===== config.mk =====
export PLATFORM = ihp-sg13g2
export DESIGN_NAME = fetch_sequencer
export DESIGN_NICKNAME = d
export VERILOG_FILES = /design/src/rtl/mips_pkg.sv /design/src/rtl/next_pc_sel.sv /design/src/rtl/fetch_sequencer.sv
export SDC_FILE = /design/constraint.sdc
export NUM_CORES = 1
export LEC_CHECK = 0
export BUFFER_PORTS_ARGS = -buffer_cell sg13g2_buf_2
export CORE_AREA = 17 17 233 236
export CTS_BUF_LIST = sg13g2_buf_4 sg13g2_buf_8 sg13g2_buf_16
export DETAILED_ROUTE_END_ITERATION = 10
export DIE_AREA = 0 0 250 253
export GPL_TIMING_DRIVEN = 0
export HOLD_SLACK_MARGIN = 0.02
export SYNTH_ARGS = -nofsm -noshare
export SYNTH_HDL_FRONTEND = slang
export SYNTH_SLANG_ARGS = --single-unit

===== constraint.sdc =====
create_clock -name clk -period 2.2 [get_ports clk]
set_input_delay 0.44 -clock clk [delete_from_list [all_inputs] [get_ports clk]]
set_output_delay 0.44 -clock clk [all_outputs]
set_load 0.005 [all_outputs]

===== src/rtl/mips_pkg.sv =====
// Shared MIPS core types: fetch FSM states, decoder strobe bundle,
// instruction field positions and common constants.
package mips_pkg;

  typedef enum logic [1:0] {
    FETCH = 2'd0,
    WAIT  = 2'd1,
    EXEC  = 2'd2,
    HALT  = 2'd3
  } state_t;

  typedef struct packed {
    logic beq;
    logic bne;
    logic jr;
    logic jmp;
    logic jal;
    logic syscall;
  } ctrl_t;

  localparam int OP_MSB   = 31;
  localparam int OP_LSB   = 26;
  localparam int FUNC_MSB = 5;
  localparam int IMM_MSB  = 15;
  localparam int JIDX_MSB = 25;

  localparam logic [31:0] NOP = 32'h0000_0000;
  localparam int SYSCALL_HALT = 10;

  function automatic logic [31:0] br_off(
    input logic [IMM_MSB:0] imm
  );
    return {{14{imm[IMM_MSB]}}, imm, 2'b00};
  endfunction

endpackage


===== src/rtl/next_pc_sel.sv =====
// Next-PC priority mux: JR, then JMP/JAL, then taken branch,
// otherwise sequential.
module next_pc_sel
  import mips_pkg::*;
(
  input  logic [31:0]       pc_plus4,
  input  logic [JIDX_MSB:0] jidx,
  input  ctrl_t             ctrl,
  input  logic              alu_equal,
  input  logic [31:0]       rs_data,
  output logic [31:0]       next_pc,
  output logic              misalign
);

  logic        br_taken;
  logic        sel_jr;
  logic        sel_j;
  logic        sel_br;
  logic [31:0] jr_tgt;
  logic [31:0] j_tgt;
  logic [31:0] br_tgt;

  assign br_taken = (ctrl.beq & alu_equal) |
                    (ctrl.bne & ~alu_equal);

  // one-hot selects so overlapping strobes resolve by priority
  assign sel_jr = ctrl.jr;
  assign sel_j  = ~ctrl.jr & (ctrl.jmp | ctrl.jal);
  assign sel_br = ~ctrl.jr & ~(ctrl.jmp | ctrl.jal)
                & br_taken;

  assign jr_tgt = {rs_data[31:2], 2'b00};
  assign j_tgt  = {pc_plus4[31:28], jidx, 2'b00};
  assign br_tgt = pc_plus4 + br_off(jidx[IMM_MSB:0]);

  assign misalign = ctrl.jr & (|rs_data[1:0]);

  always_comb begin
    next_pc = pc_plus4;
    unique case (1'b1)
      sel_jr:  next_pc = jr_tgt;
      sel_j:   next_pc = j_tgt;
      sel_br:  next_pc = br_tgt;
      default: next_pc = pc_plus4;
    endcase
  end

endmodule


===== src/rtl/fetch_sequencer.sv =====
// Instruction fetch and next-PC sequencer: owns PC, halt state
// and the retired-instruction counter.
module fetch_sequencer
  import mips_pkg::*;
#(
  parameter logic [31:0] RESET_PC = 32'h0000_0000,
  parameter int          CNT_W    = 32
) (
  input  logic             clk,
  input  logic             rst_n,
  output logic             imem_req,
  output logic [31:0]      imem_addr,
  input  logic             imem_ack,
  input  logic [31:0]      imem_rdata,
  output logic [31:0]      instr,
  output logic             instr_valid,
  input  logic             Beq,
  input  logic             Bne,
  input  logic             JR,
  input  logic             JMP,
  input  logic             JAL,
  input  logic             SysCall,
  input  logic             alu_equal,
  input  logic [31:0]      rs_data,
  input  logic             halt_code,
  input  logic             resume,
  output logic [31:0]      pc,
  output logic [31:0]      pc_plus4,
  output logic             halted,
  output logic             misalign_err,
  output logic [CNT_W-1:0] retired
);

  state_t      state;
  state_t      state_n;
  logic        req_q;
  ctrl_t       ctrl;
  logic [31:0] next_pc;
  logic        jr_mis;

  assign ctrl = '{
    beq:     Beq,
    bne:     Bne,
    jr:      JR,
    jmp:     JMP,
    jal:     JAL,
    syscall: SysCall
  };

  assign pc_plus4    = pc + 32'd4;
  assign imem_addr   = pc;
  assign imem_req    = req_q;
  assign instr_valid = (state == EXEC);
  assign halted      = (state == HALT);

  next_pc_sel u_npc (
    .pc_plus4  (pc_plus4),
    .jidx      (instr[JIDX_MSB:0]),
    .ctrl      (ctrl),
    .alu_equal (alu_equal),
    .rs_data   (rs_data),
    .next_pc   (next_pc),
    .misalign  (jr_mis)
  );

  always_comb begin
    state_n = state;
    unique case (state)
      FETCH: state_n = WAIT;
      WAIT:  if (imem_ack) state_n = EXEC;
      EXEC: begin
        if (SysCall & halt_code) state_n = HALT;
        else                     state_n = FETCH;
      end
      HALT:  if (resume) state_n = FETCH;
      default: state_n = FETCH;
    endcase
  end

  always_ff @(posedge clk or negedge rst_n) begin
    if (!rst_n) begin
      state <= FETCH;
      req_q <= 1'b0;
    end else begin
      state <= state_n;
      // registered so the request stays low in the reset cycle
      req_q <= (state_n == FETCH) || (state_n == WAIT);
    end
  end

  always_ff @(posedge clk or negedge rst_n) begin
    if (!rst_n) begin
      pc           <= RESET_PC;
      instr        <= NOP;
      misalign_err <= 1'b0;
      retired      <= '0;
    end else begin
      if (state == WAIT && imem_ack)
        instr <= imem_rdata;
      if (state == EXEC) begin
        pc      <= next_pc;
        retired <= retired + CNT_W'(1);
        if (jr_mis)
          misalign_err <= 1'b1;
      end
    end
  end

endmodule


==> reports/metrics.yaml, run 1 <==
place:
  dp_cells: 1298
  dpl_cell_area_um2: 16500
  dp_slack_ns: -1.03
  portBuffers: 232
  detailed_place_hpwl_mm: 37.8
  place.gp.congestion: 0.564
clock_network:
  clkSinkCount: 98
  cts-root-buf: "buf_8"
  insertion_delay_ns: 0.31
  cts_inserted_buffers: 17
  htree_levels: 4
  clkTransAtPathRegs_ns: 0.03
  clockBufferDepth: 2
  cts_tree: "done"
  cts_hold_buf: 0
run_status:
  violations: "max-fanout violations, negative setup slack"
  outcome: "complete, but fails checks"
synth:
  synth_cells: 988
  yosysMostFrequentCell: "dfrbpq_1"
  synthFlopType: "dfrbpq_1"
  postSynthAreaPerCell_um2: 14.0
  yosysWarnings: 1
  synthTopCellsByArea: "dfrbpq_1 35%, mux2_1 6.6%, xnor2_1 5.7%"
  seq_area_frac_synth_pct: 34.7
  synth.top_cell.area_share_pct: 34.7
  synth_common_cells: "98 x dfrbpq_1, 97 x buf_1, 90 x nand2_1, 81 x o21ai_1, 79 x nor2_1"
  netlist-cell-type-count: 36
  synth_top_area_cell: "dfrbpq_1"
  syn_area_um2: 13800
  synth_seq_cells: 98
global_routing:
  metal3_usage_pct: 15.9
  grt_usage_pct: 9.86
  grt_overflow: 0
  grt.metal4_usage_pct: 0.518
  grt_pass1_vias: 8815
  antenna_found_initial: 0
  top_usage_layer: "Metal2"
  use_metal2_pct: 23.8
  grt_pass1_wl_mm: 69.6
  grt_max_degree: 17
layout:
  drive_above_1_share_pct: 26.9
  fill_cells: 2919
  fin_cells: 1530
  utilization_pct: 42.7
  finalInstanceArea_um2: 19800
  antenna_cells: 0
  area_delta_synth_final_pct: 43.4
  nets: 1594
sta:
  hold_viol_final: 0
  clock_skew_ns: 0.0149
  slew_violations: 0
  tightest_slew_ns: 0.541
  post-route-period-util_pct: 114
  rsz0062_at_grt: "true"
  setup_viol: 35
  finalCriticalPeriod_ns: 2.51
  slew_headroom_pct: 78.4
  timing.hold.ws_ns: 0.282
  timing.final.ws_setup_ns: -0.313
  max_freq_ghz: 0.398
  drv_fanout: 1
power_and_ir_drop:
  irDropWorstVdd_mv: 7.13
  leakagePower_nw: 1790
  p_per_area_nw_per_um2: 593
setup_path:
  crit_type: "reg2reg"
  cp.arrival_ns: 2.69
  cp_data_required_time_ns: 2.38
  critPathLaunchType: "flop"
  cp-end-kind: "flop"
  worstPathMaxFanout: 7
drt:
  drt_wl_total_mm: 50.0
  initialDrtViolationCount: 737
  viasPerCell: 6.23
  num_vias: 9527
  drc: 0
  firstDrtPassIters: 5
  wire_per_inst_um: 32.7
  postRouteAntennaNets: 0
worst_hold_path:
  hold_class: "reg2reg"
floorplan:
  die_x_um: 250
  tapCellCount: 0
  chipHeight_um: 253
  start_util_pct: 29.8
  core.rowCount: 57
  dieArea_um2: 63300
  ios: 240
  core_area_um2: 46400
job:
  maxCapViolations: 0
==> logic make-up (layout without fill, tap and decap cells) <==
kind of cell | Yosys count | in the layout | synth area share [%]
AND/OR/NAND/NOR | 391 | 391 | 25.5
buffers and inverters | 173 | 710 | 9.77
AO/OA/AOI/OAI | 199 | 199 | 14.9
other | 1 | 6 | 0.0525
flip-flops | 98 | 98 | 34.7
multiplexers | 53 | 53 | 7.39
XOR/XNOR | 73 | 73 | 7.67
==> area by class of cell <==
type	instances	area [um^2]	share of cell area [%]
multi-input cells	716	7900	39.8
repair buffers	516	4910	24.8
flip-flops and latches	98	4820	24.3
plain buffers	118	1050	5.32
clock buffers	17	749	3.78
inverters	45	274	1.38
clock inverters	14	76.2	0.384
tie cells	6	43.5	0.220
==> worst max-delay path, stage by stage, from the launching register on <==
cell,delay (ns)
dfrbpq_2,0.21
buf_8,0.08
nand4_1,0.11
buf_4,0.12
buf_16,0.08
buf_16,0.07
buf_16,0.07
o21ai_1,0.13
o21ai_1,0.11
a221oi_1,0.21
buf_2,0.15
a221oi_1,0.07
o21ai_1,0.11
a221oi_1,0.15
buf_4,0.11
buf_8,0.08
buf_2,0.08
o21ai_1,0.12
a21o_1,0.14
a221oi_1,0.08
o21ai_1,0.10
==> layout by cell type, fill, tap and decap left out, drive strengths merged <==
cell type	netlist	layout
nand2b	13	13
a221oi	29	29
nand3b	14	14
nand2	90	90
mux2	50	50
a21oi	47	47
a21o	11	11
inv	45	59
nand4	18	18
nor4	11	11
a22oi	31	31
and4	9	9
and3	8	8
xnor2	54	54
nor2b	21	21
and2	22	22
mux4	3	3
dfrbpq	98	98
nor3	37	37
o21ai	81	81
nor2	82	82
or3	7	7
or4	4	4
buf	128	651
tielo	1	6
xor2	19	19
nand3	41	41
or2	14	14
==> power breakdown <==
part / internal, mW / switching (mW)
sequential: 3.26 / 0.394
combinational: 3.12 / 3.25
clock: 1.11 / 0.617
total: 7.49 / 4.26
==> state kept, by name (all words and copies together), names as in the netlist <==
| register | count |
|---|---|
| imem_addr | 30 |
| retired | 32 |
| instr | 32 |
| state | 2 |
| misalign_err | 1 |
| imem_req | 1 |
==> repair_timing <==
item | 4_1_cts | 5_1_grt
setup endpoints to repair | 67 | 62
setup buffers | 142 | 91
pin swaps | 90 | 87
resized for setup | 104 | 75
gates cloned | 0 | 0
==> stage by stage <==
stage / setup TNS [ns] / total power [mW]
floorplan: -0.0347 / 6.70
CTS: -6.25 / 11.2
global placement: -10.98 / 8.53
detailed placement: -27.60 / 8.79
finish: -6.29 / 11.8
global route: -10.94 / 12.4
==> per-layer routing <==
metal   vias up  wire length (um)
Metal1     4540                 -
Metal2     4433             24200
Metal3      544             22000
Metal4       10              3710
Metal5        -                59
==> path summary, 6_finish.rpt <==
check / slack [ns] / startpoint / depth (start not counted) / endpoint
hold reg to reg: 0.28 / retired[31] / 1 / retired[31]
setup / recovery: -0.31 / imem_addr[4] / 20 / imem_addr[28]
min in group asynchronous: 0.64 / rst_n / 2 / retired[31]
setup reg to reg: -0.31 / imem_addr[4] / 20 / imem_addr[28]
max in group asynchronous: 0.43 / rst_n / 6 / retired[19]
hold / removal: 0.28 / retired[31] / 1 / retired[31]
Power figures use the tool's default switching activity.
==> run 2, diff against run 1 <==
--- a/config.mk
+++ b/config.mk
@@ -12,6 +12,7 @@
 export DIE_AREA = 0 0 250 253
 export GPL_TIMING_DRIVEN = 0
 export HOLD_SLACK_MARGIN = 0.02
+export SETUP_SLACK_MARGIN = 0.2
 export SYNTH_ARGS = -nofsm -noshare
 export SYNTH_HDL_FRONTEND = slang
 export SYNTH_SLANG_ARGS = --single-unit
==> run 2 against run 1 <==
Effect of this change:
- the flow still finishes with violations (max-fanout violations, negative setup slack)
- design area is 4.4% higher
- non-clock buffer count grew 33
- clock skew shrank 0.0087 ns
- clock power about the same
- fmax decreased by 8.1%
- sequential power about the same
- clock-buffer cell count unchanged
- via count increased by 3.9%
- combinational power up 4.9%
- utilization grew 1.9 points
- critical path depth grew 1
- cell count increased by 2.2%
- critical endpoint is now imem_addr[31]
- largest power group unchanged
==> reports/metrics.yaml, run 2 (synthesis gave the netlist of run 1 again) <==
power_and_ir_drop:
  p_per_area_nw_per_um2: 582
  leakagePower_nw: 1760
  irDropWorstVdd_mv: 13.4
global_routing:
  grt_pass1_vias: 9152
  grt_usage_pct: 10.2
  grt_overflow: 0
  grt_max_degree: 17
  grt_pass1_wl_mm: 72.0
  antenna_found_initial: 0
place:
  dpl_cell_area_um2: 16600
  detailed_place_hpwl_mm: 38.1
  dp_slack_ns: -1.13
  place.gp.congestion: 0.568
  portBuffers: 232
floorplan:
  tapCellCount: 0
  die_x_um: 250
  chipHeight_um: 253
  core.rowCount: 57
  ios: 240
  start_util_pct: 29.8
  dieArea_um2: 63300
  core_area_um2: 46400
sta:
  post-route-period-util_pct: 124
  tightest_slew_ns: 0.497
  setup_viol: 42
  rsz0062_at_grt: "true"
  hold_viol_final: 0
  finalCriticalPeriod_ns: 2.74
  drv_fanout: 1
  fin_setup_tns_ns: -14.54
  timing.final.ws_setup_ns: -0.535
  slew_violations: 0
  slew_headroom_pct: 80.2
  clock_skew_ns: 0.00613
  max_freq_ghz: 0.366
layout:
  area_delta_synth_final_pct: 49.7
  layout_commonest_cell: "buf_1"
  antenna_cells: 0
  final_cell_mix: "314 x buf_1, 280 x buf_2, 88 x dfrbpq_1"
  drive_above_1_share_pct: 28.7
  finalInstanceArea_um2: 20700
  utilization_pct: 44.6
  nets: 1627
drt:
  wire_per_inst_um: 33.0
  drt_wl_total_mm: 51.6
  num_vias: 9894
  routed-wl-metal4_mm: 5.55
  firstDrtPassIters: 5
  metal3_length_mm: 22.0
  drc: 0
  top_layer_used: "Metal5"
  postRouteAntennaNets: 0
  initialDrtViolationCount: 854
  viasPerCell: 6.33
  wl_metal2_mm: 23.8
setup_path:
  cp_data_required_time_ns: 2.36
  critPathLaunchType: "flop"
  worstPathMaxFanout: 7
  rrSetupSlack_ns: -0.54
  cp.arrival_ns: 2.90
  cp-end-kind: "flop"
  crit_type: "reg2reg"
clock_network:
  insertion_delay_ns: 0.31
  htree_levels: 4
  cts-root-buf: "buf_8"
  cts_tree: "done"
  clockBufferDepth: 2
  clkTransAtPathRegs_ns: 0.03
  clkSinkCount: 98
  cts_inserted_buffers: 17
  cts_hold_buf: 0
run_status:
  outcome: "complete, but fails checks"
  violations: "max-fanout violations, negative setup slack"
worst_hold_path:
  hold_class: "reg2reg"
job:
  maxCapViolations: 0
-- run 2: cell type report --
cell class / instances / area (um^2)
fill: 2823 / 25700
multi-input combinational: 716 / 7930
timing repair buffer: 539 / 5530
sequential: 98 / 4820
buffer: 128 / 1280
clock buffer: 17 / 749
inverter: 45 / 276
clock inverter: 14 / 76.2
tie: 6 / 43.5
-- run 2: power breakdown --
group	switching [mW]	total [mW]	internal [mW]
Clock	0.628	1.74	1.11
Sequential	0.367	3.63	3.26
Combinational	3.36	6.68	3.32
Total	4.36	12.0	7.69
-- run 2: path summary, 6_finish.rpt --
kind	end	startpoint	cells after the start
worst min-delay path	misalign_err	misalign_err	2
worst max register to register	imem_addr[31]	imem_addr[6]	21
worst min register to register	misalign_err	misalign_err	2
worst max-delay path	imem_addr[31]	imem_addr[6]	21
max in group asynchronous	instr[10]	rst_n	4
min in group asynchronous	imem_addr[18]	rst_n	2
-- run 2: metal layers --
metal / vias to the layer above / global-route usage (%)
Metal5: - / 0
Metal1: 4620 / -
Metal4: 24 / 1.14
Metal2: 4502 / 24.4
Metal3: 748 / 16.2
-- run 2: worst max-delay path, stage by stage, from the launching register on --
cell      delay (ns)
dfrbpq_2        0.19
buf_8           0.07
buf_16          0.06
nand3_1         0.14
buf_1           0.13
buf_8           0.09
buf_16          0.07
buf_1           0.08
o21ai_1         0.17
buf_2           0.14
a21o_1          0.12
a221oi_1        0.08
buf_2           0.11
nand2_1         0.05
o21ai_1         0.10
a221oi_1        0.24
buf_4           0.16
buf_8           0.08
nor2b_2         0.11
a22oi_1         0.11
nand3b_1        0.13
a221oi_1        0.14
-- run 2: repair_timing --
action                                  4_1_cts  5_1_grt
endpoints found under the setup margin       75       67
setup buffers                               178       56
pin swaps                                   104       72
gates cloned                                  0        0
resized for setup                           148       60
-- run 2: through the flow --
stage / hold slack, ns / instances / power (mW)
final: 0.286 / 1563 / 12.0
after global routing: 0.284 / 1563 / 12.7
after CTS: 0.286 / 1507 / 11.6
after detailed placement: 0.278 / 1298 / 8.87
after global placement: 0.268 / 1225 / 8.58
after floorplan: 0.263 / 993 / 6.73
==> run 3, diff against run 2 <==
--- a/config.mk
+++ b/config.mk
@@ -5,11 +5,12 @@
 export SDC_FILE = /design/constraint.sdc
 export NUM_CORES = 1
 export LEC_CHECK = 0
+export ABC_AREA = 1
 export BUFFER_PORTS_ARGS = -buffer_cell sg13g2_buf_2
-export CORE_AREA = 17 17 233 236
+export CORE_AREA = 17 17 212 215
 export CTS_BUF_LIST = sg13g2_buf_4 sg13g2_buf_8 sg13g2_buf_16
 export DETAILED_ROUTE_END_ITERATION = 10
-export DIE_AREA = 0 0 250 253
+export DIE_AREA = 0 0 229 232
 export GPL_TIMING_DRIVEN = 0
 export HOLD_SLACK_MARGIN = 0.02
 export SETUP_SLACK_MARGIN = 0.2
==> run 3 against run 2 <==
Effect of this change:
- the flow still finishes with violations (max-fanout violations, negative setup slack)
- synthesized area shrank 19%
- utilization grew 4.3 points
- worst hold slack lost 0.014 ns
- critical path depth grew 18
- non-clock buffer count grew 117
- power shrank 0.94%
- largest cell class is now buffers
- largest power group unchanged
==> reports/metrics.yaml, run 3 <==
synth:
  synth_top_area_cell: "dfrbpq_1"
  yosysMostFrequentCell: "inv_1"
  synth.top_cell.area_share_pct: 42.8
  synthTopCellsByArea: "dfrbpq_1 43%, nand2_1 6.3%, xnor2_1 6.2%"
  seq_area_frac_synth_pct: 42.8
  synth_mux_area_share_pct: 2.75
  netlist-cell-type-count: 34
  synth_cells: 777
  synth_common_cells: "103 x inv_1, 98 x dfrbpq_1, 98 x nand2_1, 57 x buf_1, 54 x nor2_1"
  yosys.area_share.xor_xnor_pct: 8.41
  postSynthAreaPerCell_um2: 14.4
  synth_seq_cells: 98
  synth_compound_area_share_pct: 14.7
  synthFlopType: "dfrbpq_1"
  yosys.area_share.simple_pct: 21.3
  syn_area_um2: 11200
  yosysWarnings: 1
  synth_comb_area_leader: "simple AND/OR/NAND/NOR gates"
setup_path:
  max_stage_delay_ns: 0.19
  crit_buf_inv: 23
  cp-end-kind: "flop"
  cpMostUsedCell: "buf_1"
  critPathLaunchType: "flop"
  critPathSlowestCell: "dfrbpq_2"
  crit_type: "reg2reg"
  cp_data_required_time_ns: 2.37
  crit_family: "buffers and inverters"
  cp.arrival_ns: 3.71
  worstPathMaxFanout: 3
sta:
  rsz0062_at_grt: "true"
  slew_violations: 0
  max_freq_ghz: 0.283
  timing.final.ws_setup_ns: -1.34
  setup_viol: 60
  hold_viol_final: 0
  drv_fanout: 1
  tightest_slew_ns: 0.578
  slew_headroom_pct: 76.9
  post-route-period-util_pct: 161
  clock_skew_ns: 0.0162
  finalCriticalPeriod_ns: 3.54
power_and_ir_drop:
  p_total_mw: 11.9
  irDropWorstVdd_mv: 16.3
  p_per_area_nw_per_um2: 652
  leakagePower_nw: 1320
drt:
  firstDrtPassIters: 5
  num_vias: 8413
  wire_per_inst_um: 28.1
  drt_wl_total_mm: 43.1
  drc: 0
  postRouteAntennaNets: 0
  initialDrtViolationCount: 530
  viasPerCell: 5.49
global_routing:
  grt_overflow: 0
  grt_pass1_wl_mm: 60.6
  grt_usage_pct: 10.1
  grt_pass1_vias: 8042
  grt_max_degree: 17
  antenna_found_initial: 0
floorplan:
  core_area_um2: 37500
  ios: 240
  die_x_um: 229
  core.rowCount: 51
  chipHeight_um: 232
  tapCellCount: 0
  dieArea_um2: 53100
  start_util_pct: 29.9
layout:
  antenna_cells: 0
  layout_commonest_cell: "buf_1"
  final_cell_mix: "454 x buf_1, 316 x buf_2, 111 x inv_1"
  finalInstanceArea_um2: 18300
  nets: 1597
  drive_above_1_share_pct: 29.5
  area_delta_synth_final_pct: 63.3
  utilization_pct: 48.9
clock_network:
  cts_tree: "done"
  clkTransAtPathRegs_ns: 0.03
  clockBufferDepth: 2
  htree_levels: 4
  cts_inserted_buffers: 17
  insertion_delay_ns: 0.31
  clkSinkCount: 98
  cts-root-buf: "buf_8"
worst_hold_path:
  hold_class: "reg2reg"
run_status:
  violations: "max-fanout violations, negative setup slack"
  outcome: "complete, but fails checks"
place:
  detailed_place_hpwl_mm: 28.6
  portBuffers: 232
  dpl_cell_area_um2: 13800
  place.gp.congestion: 0.514
job:
  maxCapViolations: 0
run 3: changes by cell type after synthesis, moves of 12 or more:
cell	before	now
a21o_1	11	23
a21oi_1	47	26
buf_1	97	57
buf_2	17	1
inv_1	43	103
mux2_1	50	17
nor2_1	79	54
nor3_1	32	6
o21ai_1	81	42
or2_1	14	1
run 3: area by class of cell:
type	instances	area (um^2)
multi-input combinational	510	5570
buffer	64	557
clock inverter	14	76.2
inverter	104	586
sequential	98	4810
fill	2255	19200
tie	6	43.5
timing repair buffer	720	5920
clock buffer	17	749
run 3: cell families (layout without fill, tap and decap cells):
family	count (synthesis)	in the layout
other	1	6
DFF	98	98
muxes	17	17
AOI/OAI and AO/OA	150	150
and+or+nand+nor	278	278
buffers and inverters	168	919
xor gates and xnor gates	65	65
run 3: what timing repair did:
| item | 4_1_cts | 5_1_grt |
|---|---|---|
| pin swaps | 40 | 42 |
| setup endpoints to repair | 57 | 76 |
| setup buffers | 369 | 76 |
| resized for setup | 46 | 98 |
| hold buffers | 0 | 0 |
| gates cloned | 0 | 0 |
run 3: metal layers:
layer	part of all wire, %	GRT usage [%]	wire [um]	vias up
Metal5	0.0023	0	1	-
Metal3	40	14.8	17100	409
Metal4	7.6	1.13	3260	2
Metal2	53	25.7	22700	3880
Metal1	-	-	-	4122
run 3: where the power goes:
group / switching (mW) / internal, mW
logic: 3.33 / 3.21
clock network: 0.608 / 1.11
registers: 0.390 / 3.28
run 3: final timing paths:
path                                 endpoint  cells after the start  slack (ns)    startpoint
worst max-delay path            imem_addr[15]                     39       -1.34  imem_addr[3]
worst min-delay path              retired[31]                      1        0.27   retired[31]
worst max register to register  imem_addr[15]                     39       -1.34  imem_addr[3]
worst min register to register    retired[31]                      1        0.27   retired[31]
max in group asynchronous            imem_req                      6        0.65         rst_n
min in group asynchronous           instr[27]                      2        0.53         rst_n
run 3: through the flow:
| step | hold WS (ns) | setup WS [ns] | instances | setup TNS (ns) |
|---|---|---|---|---|
| 2_1_floorplan | 0.264 | -0.749 | 782 | -10.11 |
| 4_1_cts | 0.276 | -0.990 | 1457 | -31.26 |
| 3_5_place_dp | 0.266 | -1.49 | 1057 | -32.26 |
| 3_3_place_gp | 0.271 | -1.41 | 1014 | -29.43 |
| 6_report | 0.272 | -1.34 | 1533 | -47.96 |
| 5_1_grt | 0.242 | -1.59 | 1533 | -63.82 |
